--- src/rtl/serial_subtractor.sv ---
// Bit-serial LSB-first N-bit subtractor (diff = a - b), one bit cell + registered borrow; optional ovf via SERIAL_SUBTRACTOR_OVF_EN.
// Latency: done pulses the cycle after the Nth edge following the accepting edge; busy is high for exactly N clocks.
// Backpressure: start is only sampled while idle; requests during busy are dropped, a back-to-back start on the done cycle is taken.
module serial_subtractor #(
  parameter int N = 8
) (
  input  logic         clk,
  input  logic         rst_n,
  input  logic         start,
  input  logic [N-1:0] a,
  input  logic [N-1:0] b,
  output logic         busy,
  output logic         done,
  output logic [N-1:0] diff,
  output logic         borrow_out
`ifdef SERIAL_SUBTRACTOR_OVF_EN
  ,
  output logic         ovf
`endif
);

  localparam int CW = $clog2(N + 1);
  localparam logic [CW-1:0] LAST = CW'(N - 1);

  typedef enum logic {IDLE = 1'b0, RUN = 1'b1} state_t;

  state_t        state, state_nxt;
  logic [N-1:0]  sa, sb, sr;
  logic          br;
  logic [CW-1:0] cnt;

  logic          bit_x, bit_y, bit_d, br_nxt, last, accept;

  always_ff @(posedge clk or negedge rst_n) begin
    if (!rst_n) state <= IDLE;
    else        state <= state_nxt;
  end

  always_comb begin
    state_nxt = state;
    case (state)
      IDLE:    if (start) state_nxt = RUN;
      RUN:     if (cnt == LAST) state_nxt = IDLE;
      default: state_nxt = IDLE;
    endcase
  end

  // Bit cell: difference and borrow for the current LSB pair.
  always_comb begin
    busy   = (state == RUN);
    accept = (state == IDLE) && start;
    last   = (state == RUN) && (cnt == LAST);
    bit_x  = sa[0];
    bit_y  = sb[0];
    bit_d  = bit_x ^ bit_y ^ br;
    br_nxt = (~bit_x & bit_y) | (~(bit_x ^ bit_y) & br);
  end

  always_ff @(posedge clk or negedge rst_n) begin
    if (!rst_n) begin
      sa         <= '0;
      sb         <= '0;
      sr         <= '0;
      br         <= 1'b0;
      cnt        <= '0;
      done       <= 1'b0;
      diff       <= '0;
      borrow_out <= 1'b0;
    end else begin
      done <= 1'b0;
      if (accept) begin
        sa  <= a;
        sb  <= b;
        br  <= 1'b0;
        cnt <= '0;
      end else if (state == RUN) begin
        sa  <= {1'b0, sa[N-1:1]};
        sb  <= {1'b0, sb[N-1:1]};
        sr  <= {bit_d, sr[N-1:1]};
        br  <= br_nxt;
        cnt <= cnt + 1'b1;
        if (last) begin
          diff       <= {bit_d, sr[N-1:1]};
          borrow_out <= br_nxt;
          done       <= 1'b1;
        end
      end
    end
  end

`ifdef SERIAL_SUBTRACTOR_OVF_EN
  // Operand MSBs are kept separately since sa/sb are shifted away by completion.
  logic a_msb, b_msb;

  always_ff @(posedge clk or negedge rst_n) begin
    if (!rst_n) begin
      a_msb <= 1'b0;
      b_msb <= 1'b0;
      ovf   <= 1'b0;
    end else begin
      if (accept) begin
        a_msb <= a[N-1];
        b_msb <= b[N-1];
      end
      if (last) ovf <= (a_msb != b_msb) && (bit_d != a_msb);
    end
  end
`endif

endmodule

--- config.mk ---
export PLATFORM = asap7
export DESIGN_NAME = serial_subtractor
export DESIGN_NICKNAME = d
export VERILOG_FILES = /design/src/rtl/serial_subtractor.sv
export SDC_FILE = /design/constraint.sdc
export NUM_CORES = 1
export LEC_CHECK = 0
export BUFFER_PORTS_ARGS = -buffer_cell BUFx2_ASAP7_75t_R
export CAP_MARGIN = 10
export CORE_UTILIZATION = 55
export CORNER = WC
export CTS_BUF_LIST = BUFx2_ASAP7_75t_R BUFx4_ASAP7_75t_R BUFx8_ASAP7_75t_R
export DETAILED_ROUTE_END_ITERATION = 8
export PLACE_DENSITY = 0.78
export SLEW_MARGIN = 10
export SYNTH_ARGS = -nofsm -noshare
export SYNTH_HDL_FRONTEND = slang
export SYNTH_SLANG_ARGS = --single-unit
--- constraint.sdc ---
# times in ps, capacitances in fF
create_clock -name clk -period 696 [get_ports clk]
set_input_delay 69.6 -clock clk [delete_from_list [all_inputs] [get_ports clk]]
set_output_delay 69.6 -clock clk [all_outputs]
set_load 10 [all_outputs]
==> impl_results.md, run 1 <==
* Status: complete, no violations
* Syn Inst Count at 170
* Total GRT Usage at 6.79%
* Setup TNS at 0 ps
* Vias/cell at 5.91
* CORE AREA at 47.4 µm²
* Vias in the first global route at 1604
* Max Cap Viol at 0
* GPL Wtd Cong at 0.505
* Capture point of the critical path: busy
* Main combinational cell family by area after synthesis: compound AO/OA/AOI/OAI gates
* Residual DRC at 0
* Layout Skew at 7.66 ps
* DRT iter0 DRCs at 42
* Complex-gate fraction of the synthesized area at 23.0%
* Synth unique cells at 26
* Sequential standard cell area at 14.8 µm²
* Postcts setup bufs at 0
* Worst setup startpoint: busy$_DFF_PN0_
* Htree depth at 2
* CTS Buf Count at 5
* Remaining Overflow, GRT at 0
* Max FO, Critical Path at 33
* Adder-cell share of the synthesized area at 0.737%
* Die H at 9.10 µm
* Rel. slew slack at 19.9%
* Worst r2r src: cnt[0]$_DFFE_PN0P_
* Critical Path RT at 626 ps
* M4 wire length at 45 µm
* Reg-to-reg slack, setup at 297 ps
* RSZ-0062 raised after global routing: false
* Crit Path Class: flop to output pin
* # hold bufs at CTS at 0
* Maximum buffer depth of the clock tree at 2
* Resize count post-CTS at 0
* Starting density of the core at 58.5%
* Root Buffer: BUFx2
* Total Routed Length at 413 µm
* Ratio of cells with drive above 1 in the final layout at 32.5%
* Core Util, Final at 68.3%
* I/O Buffers at 29
* Site Rows at 25
* Clock Latency Late Sink at 78 ps
* Top FF cell, synth: DFFASRHQNx1
* Mapped Area at 27.7 µm²
* Post-DP HPWL at 299 µm
* First-pass GRT wire length at 702 µm
* Sink Count at 39
* Largest net degree at the start of global routing at 40
* Synth Warn # at 1
* Pre-antenna DRT Iters at 3
* ANT nets after route at 0
* Ratio of total power to cell area at 7970 mW/mm²
* Final worst-path cycle share at 69.5%
* DRT M2 WL at 144 µm
* Tmin final at 483 ps
* I/O Pins at 30
* Crit path DAT at 414 ps
* WL M3 at 209 µm
* Chip width at 9.10 µm
* Clk pin slew, worst setup/hold paths at 53 ps
* Slew Limit Fails at 0
* Worst r2r dst: cnt[3]$_DFFE_PN0P_
* Via count at 1662
* Multi-input logic area at 10.6 µm²
* Wire length per cell at 1.47 µm
* #FFs+latches synth at 39
* Async set-reset flop share out of synthesis at 100%
* Area growth, synth to finish at 16.8%
* Diode count at 0
* Leakage at 274 nW
* Fmax at 2070 MHz
* Startpoint Class: flop
* Peak VDD IR at 1.59 mV
* Fill count at 256
* Count of final setup violators at 0
* Die Area at 82.7 µm²
* Post-synthesis simple-gate area fraction at 14.6%
* XOR/XNOR Fraction of Synth Area at 0%
* Syn Area/Cell at 0.163 µm²
* Hold Vio Cnt, Final at 0
* Sequential area share after synthesis at 53.4%
* Worst slew pin tran at 256 ps
* Final nets at 250
* R2R cell count at 4
* Hold crit path type: primary input to flop
* CTS tree: built
* Crit path capture type: output pin
## placed cells by master (no fill, tap or decap), drive strengths merged, types with 2 or more instances in the layout
| cell type | netlist | routed |
|---|---|---|
| AND4 | 9 | 9 |
| NAND2 | 18 | 18 |
| AOI21 | 26 | 26 |
| OR3 | 3 | 3 |
| AND2 | 8 | 8 |
| OA211 | 15 | 15 |
| OAI21 | 2 | 2 |
| NOR2 | 2 | 2 |
| BUF | 15 | 36 |
| DFFASRHQN | 39 | 39 |
| INV | 18 | 20 |
| OA31 | 2 | 2 |
| TIEHI | 1 | 39 |
| AO21 | 4 | 4 |
| OA21 | 3 | 3 |
## kinds of logic after synthesis
family,after synthesis
buffers and inverters,33
flip-flops,39
AND/OR/NAND/NOR,43
other,1
adder cells (fa/ha/maj),1
AO/OA/AOI/OAI,53
## metrics by stage
stage               setup WS, ps  total power [mW]  hold slack, ps  area (µm²)  instances
global placement             312             0.231            78.9        31.7        273
detailed placement           305             0.233            80.0        31.7        273
floorplan                    344             0.221            41.4        29.4        208
global route                 198             0.267            23.0        32.4        281
finish                       213             0.258            30.4        32.4        281
CTS                          215             0.259            27.8        32.4        281
## cells in the mapped netlist, types with 3 or more instances
library cell,number,area [µm²]
INVx1,16,0.700
OR3x1,3,0.262
OA211x2,15,1.75
BUFx2,10,0.729
NAND2x1,18,1.57
AND2x2,8,0.700
AOI21x1,26,3.03
BUFx6f,3,0.437
OA21x2,3,0.306
AND4x1,9,0.919
DFFASRHQNx1,39,14.8
## registers in the layout (all words and copies together), names as in the netlist
name / cells
done: 1
sr: 7
borrow_out: 1
sb: 8
diff: 8
br: 1
busy: 1
sa: 8
cnt: 4
## critical path, stage by stage (launching register included)
cell,delay (ps)
DFFASRHQNx1,115
INVx2,111
BUFx2,99
## power by group
group / switching [mW] / internal, mW / total, mW
sequential: 0.0218 / 0.0889 / 0.111
combinational: 0.0712 / 0.0488 / 0.120
clock: 0.0165 / 0.0103 / 0.0269
## layout make-up
cell class                 count  share of cell area [%]
sequential                    39                    45.7
inverter                      18                    2.84
tie                           39                    5.27
timing repair buffer          30                    6.76
clock inverter                 2                   0.406
clock buffer                   6                    1.67
tap                           50                    4.51
multi-input combinational     97                    32.9
## routing by layer
layer  vias up  global-route usage, %  share of wire [%]
M5           0                   2.26                3.1
M2         921                   14.2                 35
M4          14                   3.75                 11
M6           0                      0                  0
M3          78                   13.2                 51
M1         649                      -                  -
M7           -                      0                  0
## worst min path at each step
| stage | startpoint | end | cells after the start |
|---|---|---|---|
| global route | a[7] | sa[7]$_DFFE_PN0P_ | 2 |
| detailed placement | sa[4]$_DFFE_PN0P_ | sa[3]$_DFFE_PN0P_ | 1 |
| global placement | sa[5]$_DFFE_PN0P_ | sa[4]$_DFFE_PN0P_ | 1 |
| finish | a[7] | sa[7]$_DFFE_PN0P_ | 2 |
| CTS | a[7] | sa[7]$_DFFE_PN0P_ | 2 |
| floorplan | rst_n | borrow_out$_DFFE_PN0P_ | 0 |
No activity file was read; power rests on OpenSTA's default activity.
==> inputs of run 2 (changes only) <==
--- a/config.mk
+++ b/config.mk
@@ -5,13 +5,14 @@
 export SDC_FILE = /design/constraint.sdc
 export NUM_CORES = 1
 export LEC_CHECK = 0
+export ABC_AREA = 1
 export BUFFER_PORTS_ARGS = -buffer_cell BUFx2_ASAP7_75t_R
 export CAP_MARGIN = 10
-export CORE_UTILIZATION = 55
+export CORE_UTILIZATION = 53
 export CORNER = WC
 export CTS_BUF_LIST = BUFx2_ASAP7_75t_R BUFx4_ASAP7_75t_R BUFx8_ASAP7_75t_R
 export DETAILED_ROUTE_END_ITERATION = 8
-export PLACE_DENSITY = 0.78
+export PLACE_DENSITY = 0.79
 export SLEW_MARGIN = 10
 export SYNTH_ARGS = -nofsm -noshare
 export SYNTH_HDL_FRONTEND = slang
==> constraint.sdc (replaced) <==
# times in ps, capacitances in fF
create_clock -name clk -period 420 [get_ports clk]
set_input_delay 42 -clock clk [delete_from_list [all_inputs] [get_ports clk]]
set_output_delay 42 -clock clk [all_outputs]
set_load 10 [all_outputs]
==> run 2 against run 1 <==
Effect of this change:
- final cell count increased by 6.0%
- global-route usage shrank 0.62 points
- setup slack worse by 200 ps
- synthesized area shrank 1.8%
- critical path depth grew 1
- first-iteration DRC count decreased by 43%
- flip-flop and latch count unchanged
- register-to-register slack lost 230 ps
- wire length fell by 2.7%
- clock skew up 0.69 ps
- total power increased by 54%
- largest cell class unchanged
==> impl_results.md, run 2 <==
* Status: complete, no violations
* ANT nets after route at 0 (unchanged)
* Total GRT Usage at 6.16% (-0.62 points)
* Via count at 1674 (+0.72%)
* First-pass GRT wire length at 666 µm (-5.1%)
* Gate power share at 46.6% (about the same)
* Area leader, netlist: DFFASRHQNx1
* Layout Skew at 8.36 ps (+0.694 ps)
* Sequential standard cell area at 14.8 µm² (unchanged)
* XOR/XNOR Fraction of Synth Area at 0% (unchanged)
* Startpoint Class: flop
* Remaining Overflow, GRT at 0 (unchanged)
* Ratio of cells with drive above 1 in the final layout at 23.2% (-9.3 points)
* Final nets at 265 (+6.0%)
* P_int at 0.220 mW (+48%)
* Syn Area/Cell at 0.156 µm² (-4.1%)
* Leakage at 283 nW (+3.1%)
* Reg power frac at 40.9% (-2.1 points)
* Commonest cells in the netlist: DFFASRHQNx1 (39), NOR2x1 (23), INVx1 (22), OAI21x1 (21), AO21x1 (15)
* Hold crit path type: primary input to async pin
* Mapped Area at 27.2 µm² (-1.8%)
* Htree depth at 2 (unchanged)
* Diode count at 0 (unchanged)
* Count leader, synth: DFFASRHQNx1
* Psw at 0.176 mW (+61%)
* Pre-CTS WS at 77.6 ps (-227 ps)
* I/O Buffers at 29 (unchanged)
* Adder-cell share of the synthesized area at 0.751% (+0.014 points)
* Synth Warn # at 1 (unchanged)
* Critical Path RT at 378 ps (-248 ps)
* Multi-input logic area at 10.4 µm² (-2.5%)
* Crit path capture type: output pin
* Rel. slew slack at 20.2% (+0.29 points)
* RSZ-0062 raised after global routing: false
* Hold Vio Cnt, Final at 0 (unchanged)
* Sequential area share after synthesis at 54.4% (+1.0 points)
* CTS Buf Count at 5 (unchanged)
* Top flop regs: diff x8, sa x8, sb x8
* Pre-antenna DRT Iters at 2 (-1)
* Commonest cells after routing, fill and taps aside: DFFASRHQNx1 (39), TIEHIx1 (39), BUFx2 (38)
* Main combinational cell family by area after synthesis: compound AO/OA/AOI/OAI gates
* Clk pin slew, worst setup/hold paths at 51 ps (about the same)
* CORE AREA at 50.0 µm² (+5.6%)
* CTS tree: built
* #FFs+latches synth at 39 (unchanged)
* Residual DRC at 0 (unchanged)
* Vias in the first global route at 1505 (-6.2%)
* Crit Path Class: flop to output pin
* Die H at 9.16 µm (+0.73%)
* Site Rows at 26 (+4.0%)
* Crit path DAT at 362 ps (-52 ps)
* Clock Latency Late Sink at 78 ps (about the same)
* Sink Count at 39 (unchanged)
* Max FO, Critical Path at 8 (-76%)
* Synth unique cells at 23 (-12%)
* Starting density of the core at 54.3% (-4.1 points)
* Vias/cell at 5.62 (-5.0%)
* Chip width at 9.16 µm (+0.73%)
* Count of final setup violators at 0 (unchanged)
* Postcts setup bufs at 0 (unchanged)
* Synth top area share at 54.4% (+1.0 points)
* Fmax at 2480 MHz
* Largest net degree at the start of global routing at 41 (+2.5%)
* Clk network pwr share at 12.5% (+2.1 points)
* Setup TNS at 0 ps (unchanged)
* Area growth, synth to finish at 20.9%
* DRT iter0 DRCs at 24 (-43%)
* Wire length per cell at 1.35 µm (-8.2%)
* Syn Inst Count at 174 (+2.4%)
* Post-DP HPWL at 291 µm (-2.6%)
* Worst setup margin at 16.4 ps (-196 ps)
* Fill count at 264 (+3.1%)
* GPL Wtd Cong at 0.514 (+2.0%)
* Total Routed Length at 402 µm (-2.7%)
* Top FF cell, synth: DFFASRHQNx1
* Ratio of total power to cell area at 12000 mW/mm² (+51%)
* Slew Limit Fails at 0 (unchanged)
* Tmin final at 404 ps
* Die Area at 83.9 µm² (+1.5%)
* Maximum buffer depth of the clock tree at 2 (unchanged)
* Post-synthesis simple-gate area fraction at 18.1% (+3.4 points)
* Ranking of synthesized cells by area: DFFASRHQNx1 (54%), OAI21x1 (9.0%), NOR2x1 (7.4%), AO21x1 (4.8%), INVx1 (3.5%)
* Async set-reset flop share out of synthesis at 100% (unchanged)
* Worst slew pin tran at 255 ps (-0.916 ps)
* Peak VDD IR at 2.72 mV (+71%)
* Max Cap Viol at 0 (unchanged)
* Sw frac at 44.4% (+1.9 points)
* Complex-gate fraction of the synthesized area at 19.3% (-3.7 points)
* Final worst-path cycle share at 96.1%
* Root Buffer: BUFx2
* I/O Pins at 30 (unchanged)
run 2: power groups by stage:
stage | Sequential [mW] | Clock [mW] | Combinational (mW)
after floorplan | 0.162 | 0 | 0.165
after global placement | 0.164 | 0 | 0.183
after detailed placement | 0.165 | 0 | 0.185
after CTS | 0.162 | 0.0505 | 0.186
after global routing | 0.164 | 0.0525 | 0.194
final | 0.162 | 0.0496 | 0.185
run 2: area by class of cell:
| cell class | count | share of cell area, % |
|---|---|---|
| clock buffer | 8 | 2.39 |
| inverter | 25 | 3.50 |
| timing repair buffer | 34 | 7.80 |
| tie | 39 | 5.19 |
| multi-input combinational | 101 | 31.5 |
| sequential | 39 | 45.0 |
| tap | 52 | 4.61 |
run 2: worst max-delay path, stage by stage, from the launching register on:
cell and delay (ps):
DFFASRHQNx1 114, INVx2 47, BUFx2 63, BUFx3 58
run 2: repair_timing:
item | 4_1_cts | 5_1_grt
resized for setup | 0 | 1
endpoints found under the hold margin | 3 | 0
hold buffers | 3 | 0
setup endpoints to repair | 0 | 1
run 2: stage by stage:
step | hold WS, ps | std cells | util [%] | total power, mW | cell area [µm²]
global route | 3.63 | 298 | 65.7 | 0.411 | 32.9
global placement | 76.8 | 287 | 63.7 | 0.347 | 31.9
detailed placement | 76.6 | 287 | 63.7 | 0.350 | 31.9
floorplan | 13.8 | 212 | - | 0.326 | 28.9
finish | 5.00 | 298 | 65.7 | 0.396 | 32.9
CTS | 5.91 | 298 | 65.7 | 0.398 | 32.9
run 2: final timing paths:
kind / to / slack, ps / cells past startpoint / startpoint
max: busy / 16 / 3 / busy$_DFF_PN0_
min: sa[2]$_DFFE_PN0P_ / 5 / 1 / rst_n
max reg2reg: diff[6]$_DFFE_PN0P_ / 67 / 4 / cnt[0]$_DFFE_PN0P_
min reg2reg: diff[0]$_DFFE_PN0P_ / 80 / 1 / sr[1]$_DFFE_PN0P_
max in group asynchronous: diff[4]$_DFFE_PN0P_ / 354 / 1 / rst_n
min in group clk: sa[6]$_DFFE_PN0P_ / 8 / 3 / a[6]
run 2: cell families after synthesis:
family          Yosys count
simple gates             52
fa+ha+maj                 1
other cells               1
buf+inv                  33
flops                    39
compound gates           48
run 2: per-layer routing:
metal | vias up | routed length, µm | share of wire, % | track usage (%)
M3 | 83 | 188 | 47 | 11.1
M4 | 23 | 30 | 7.5 | 2.44
M1 | 656 | - | - | -
M6 | 0 | 0 | 0 | 0
M5 | 0 | 25 | 6.2 | 3.15
M7 | - | 0 | 0 | 0
M2 | 912 | 157 | 39 | 13.7
==> inputs of run 3 (changes only) <==
--- a/config.mk
+++ b/config.mk
@@ -5,7 +5,6 @@
 export SDC_FILE = /design/constraint.sdc
 export NUM_CORES = 1
 export LEC_CHECK = 0
-export ABC_AREA = 1
 export BUFFER_PORTS_ARGS = -buffer_cell BUFx2_ASAP7_75t_R
 export CAP_MARGIN = 10
 export CORE_UTILIZATION = 53
==> run 3 against run 2 <==
Effect of this change:
- final cell count decreased by 2.3%
- via count rose by 2.8%
- core utilization is 0.35 points lower
- sequential share of layout area down 0.099 points
- global-route usage grew 0.31 points
- critical path depth decreased by 1
- non-clock buffer count grew 4
- worst hold slack worse by 3.1 ps
- sequential power increased by 10%
- combinational power rose by 12%
- flip-flop and latch count unchanged
- cell area is 0.22% higher
- largest cell class unchanged
- largest power group unchanged
- highest routed layer unchanged
==> impl_results.md, run 3 (synthesis results as in run 1) <==
* Die Area at 85.2 µm² (+1.5%)
* Fill count at 293 (+11%)
* Max FO, Critical Path at 25 (+17)
* ANT nets after route at 0 (unchanged)
* GPL Wtd Cong at 0.510 (-0.86%)
* M4 wire length at 33 µm (+10%)
* Largest net degree at the start of global routing at 40 (-2.4%)
* Via count at 1721 (+2.8%)
* Postcts setup bufs at 0 (unchanged)
* WL M3 at 204 µm (+8.5%)
* Max Cap Viol at 0 (unchanged)
* Cell Chain, Critical Path: INVx3, BUFx2
* Top flop regs: diff x8, sa x8, sb x8
* Hold Vio Cnt, Final at 0 (unchanged)
* Count of final setup violators at 0 (unchanged)
* Slowest CP cell: DFFASRHQNx1
* I/O Pins at 30 (unchanged)
* Leakage at 282 nW (-0.41%)
* Final worst-path cycle share at 95.4% (-0.67 points)
* Die H at 9.23 µm (+0.73%)
* Area growth, synth to finish at 18.9%
* Vias/cell at 5.91 (+5.3%)
* Worst slew pin tran at 249 ps (-6.47 ps)
* Post-route insts no fill at 291 (-2.3%)
* Remaining Overflow, GRT at 0 (unchanged)
* Total GRT Usage at 6.47% (+0.31 points)
* Setup TNS at 0 ps (unchanged)
* CP delay by family, top: buffers and inverters
* Clk pin slew, worst setup/hold paths at 59 ps (+8 ps)
* CP max stage delay at 125 ps (+11 ps)
* Slew Limit Fails at 0 (unchanged)
* Worst hold margin at 1.95 ps (-3.05 ps)
* Wire length per cell at 1.43 µm (+6.0%)
* Fmax at 2490 MHz (+0.70%)
* Hold crit path type: primary input to async pin
* Ratio of total power to cell area at 13000 mW/mm² (+8.0%)
* DRT iter0 DRCs at 28 (+17%)
* Peak VDD IR at 2.89 mV (+6.4%)
* CTS Buf Count at 5 (unchanged)
* Total Routed Length at 416 µm (+3.5%)
* Site Rows at 26 (unchanged)
* Rel. slew slack at 22.2% (+2.0 points)
* Sequential standard cell area at 14.8 µm² (unchanged)
* Clock Latency Late Sink at 80 ps (+2 ps)
* Chip width at 9.23 µm (+0.73%)
* Crit Path Class: flop to output pin
* First-pass GRT wire length at 723 µm (+8.6%)
* Ratio of cells with drive above 1 in the final layout at 34.7% (+12 points)
* Tmin final at 401 ps (-2.81 ps)
* DRT M2 WL at 166 µm (+5.7%)
* Startpoint Class: flop
* Most common cell after layout, fill and taps aside: BUFx2
* Layout Skew at 8.06 ps (-0.295 ps)
* Final nets at 258 (-2.6%)
* RSZ-0062 raised after global routing: false
* Sink Count at 39 (unchanged)
* Maximum buffer depth of the clock tree at 2 (unchanged)
* Post-DP HPWL at 297 µm (+2.0%)
* Crit path DAT at 359 ps (-3 ps)
* I/O Buffers at 29 (unchanged)
* Critical Path RT at 378 ps (about the same)
* Htree depth at 2 (unchanged)
* Commonest cells after routing, fill and taps aside: BUFx2 (42), DFFASRHQNx1 (39), TIEHIx1 (39)
* Diode count at 0 (unchanged)
* Multi-input logic area at 10.6 µm² (+2.5%)
* Crit path capture type: output pin
* CORE AREA at 50.4 µm² (+0.76%)
* Starting density of the core at 54.9% (+0.60 points)
* Vias in the first global route at 1678 (+11%)
* Residual DRC at 0 (unchanged)
* Status: complete, no violations
* Core Util, Final at 65.4% (-0.35 points)
* Root Buffer: BUFx2
* CTS tree: built
* Crit path buf inv count at 2 (-1)
* Placed Cells at 281 (-2.1%)
* Pre-antenna DRT Iters at 3 (+1)
-- run 3: layout make-up --
cell class | count | area share, %
clock inverters | 3 | 0.708
multi-input cells | 97 | 32.3
flip-flops and latches | 39 | 44.9
clock buffers | 5 | 1.11
well taps | 52 | 4.60
inverters | 18 | 2.83
tie cells | 39 | 5.18
repair buffers | 38 | 8.45
-- run 3: metrics by stage --
step / setup slack, ps / instance area (µm²) / power [mW]
3_5_place_dp: 55.1 / 32.2 / 0.391
3_3_place_gp: 59.3 / 32.2 / 0.387
2_1_floorplan: 88.4 / 29.4 / 0.366
5_1_grt: 1.47 / 33.0 / 0.445
6_report: 19.2 / 33.0 / 0.429
4_1_cts: 15.9 / 33.0 / 0.431
-- run 3: worst reg2reg max path: cells and delay by family (launching register included) --
family / cells / stage delay (ps)
AO/OA/AOI/OAI: 1 / 30
buffers and inverters: 1 / 27
flip-flops: 1 / 125
AND/OR/NAND/NOR: 2 / 173
-- run 3: worst paths after layout --
kind	cells after the start	to	slack, ps	start
max in group asynchronous	1	br$_DFFE_PN0P_	361	rst_n
worst max-delay path	2	busy	19	busy$_DFF_PN0_
worst min-delay path	1	diff[3]$_DFFE_PN0P_	2	rst_n
min in group clk	4	sa[6]$_DFFE_PN0P_	9	a[6]
worst min register to register	1	sa[2]$_DFFE_PN0P_	73	sa[3]$_DFFE_PN0P_
worst max register to register	4	cnt[3]$_DFFE_PN0P_	47	busy$_DFF_PN0_
-- run 3: where the power goes --
part | internal [mW] | switching (mW) | total [mW]
sequential | 0.147 | 0.0312 | 0.179
combinational | 0.0840 | 0.124 | 0.208
clock | 0.0123 | 0.0295 | 0.0418
total | 0.244 | 0.185 | 0.429
-- run 3: routing by layer --
metal	up-vias	track usage (%)	share of wire, %
M7	-	0	0
M6	0	0	0
M5	0	2.19	2.9
M4	16	2.62	7.9
M3	78	12.6	49
M2	962	14.4	40
M1	665	-	-
-- run 3: what timing repair did --
item,in CTS,in global routing
hold endpoints to repair,2,0
hold buffers,2,0
endpoints found under the setup margin,1,0
resized for setup,1,0
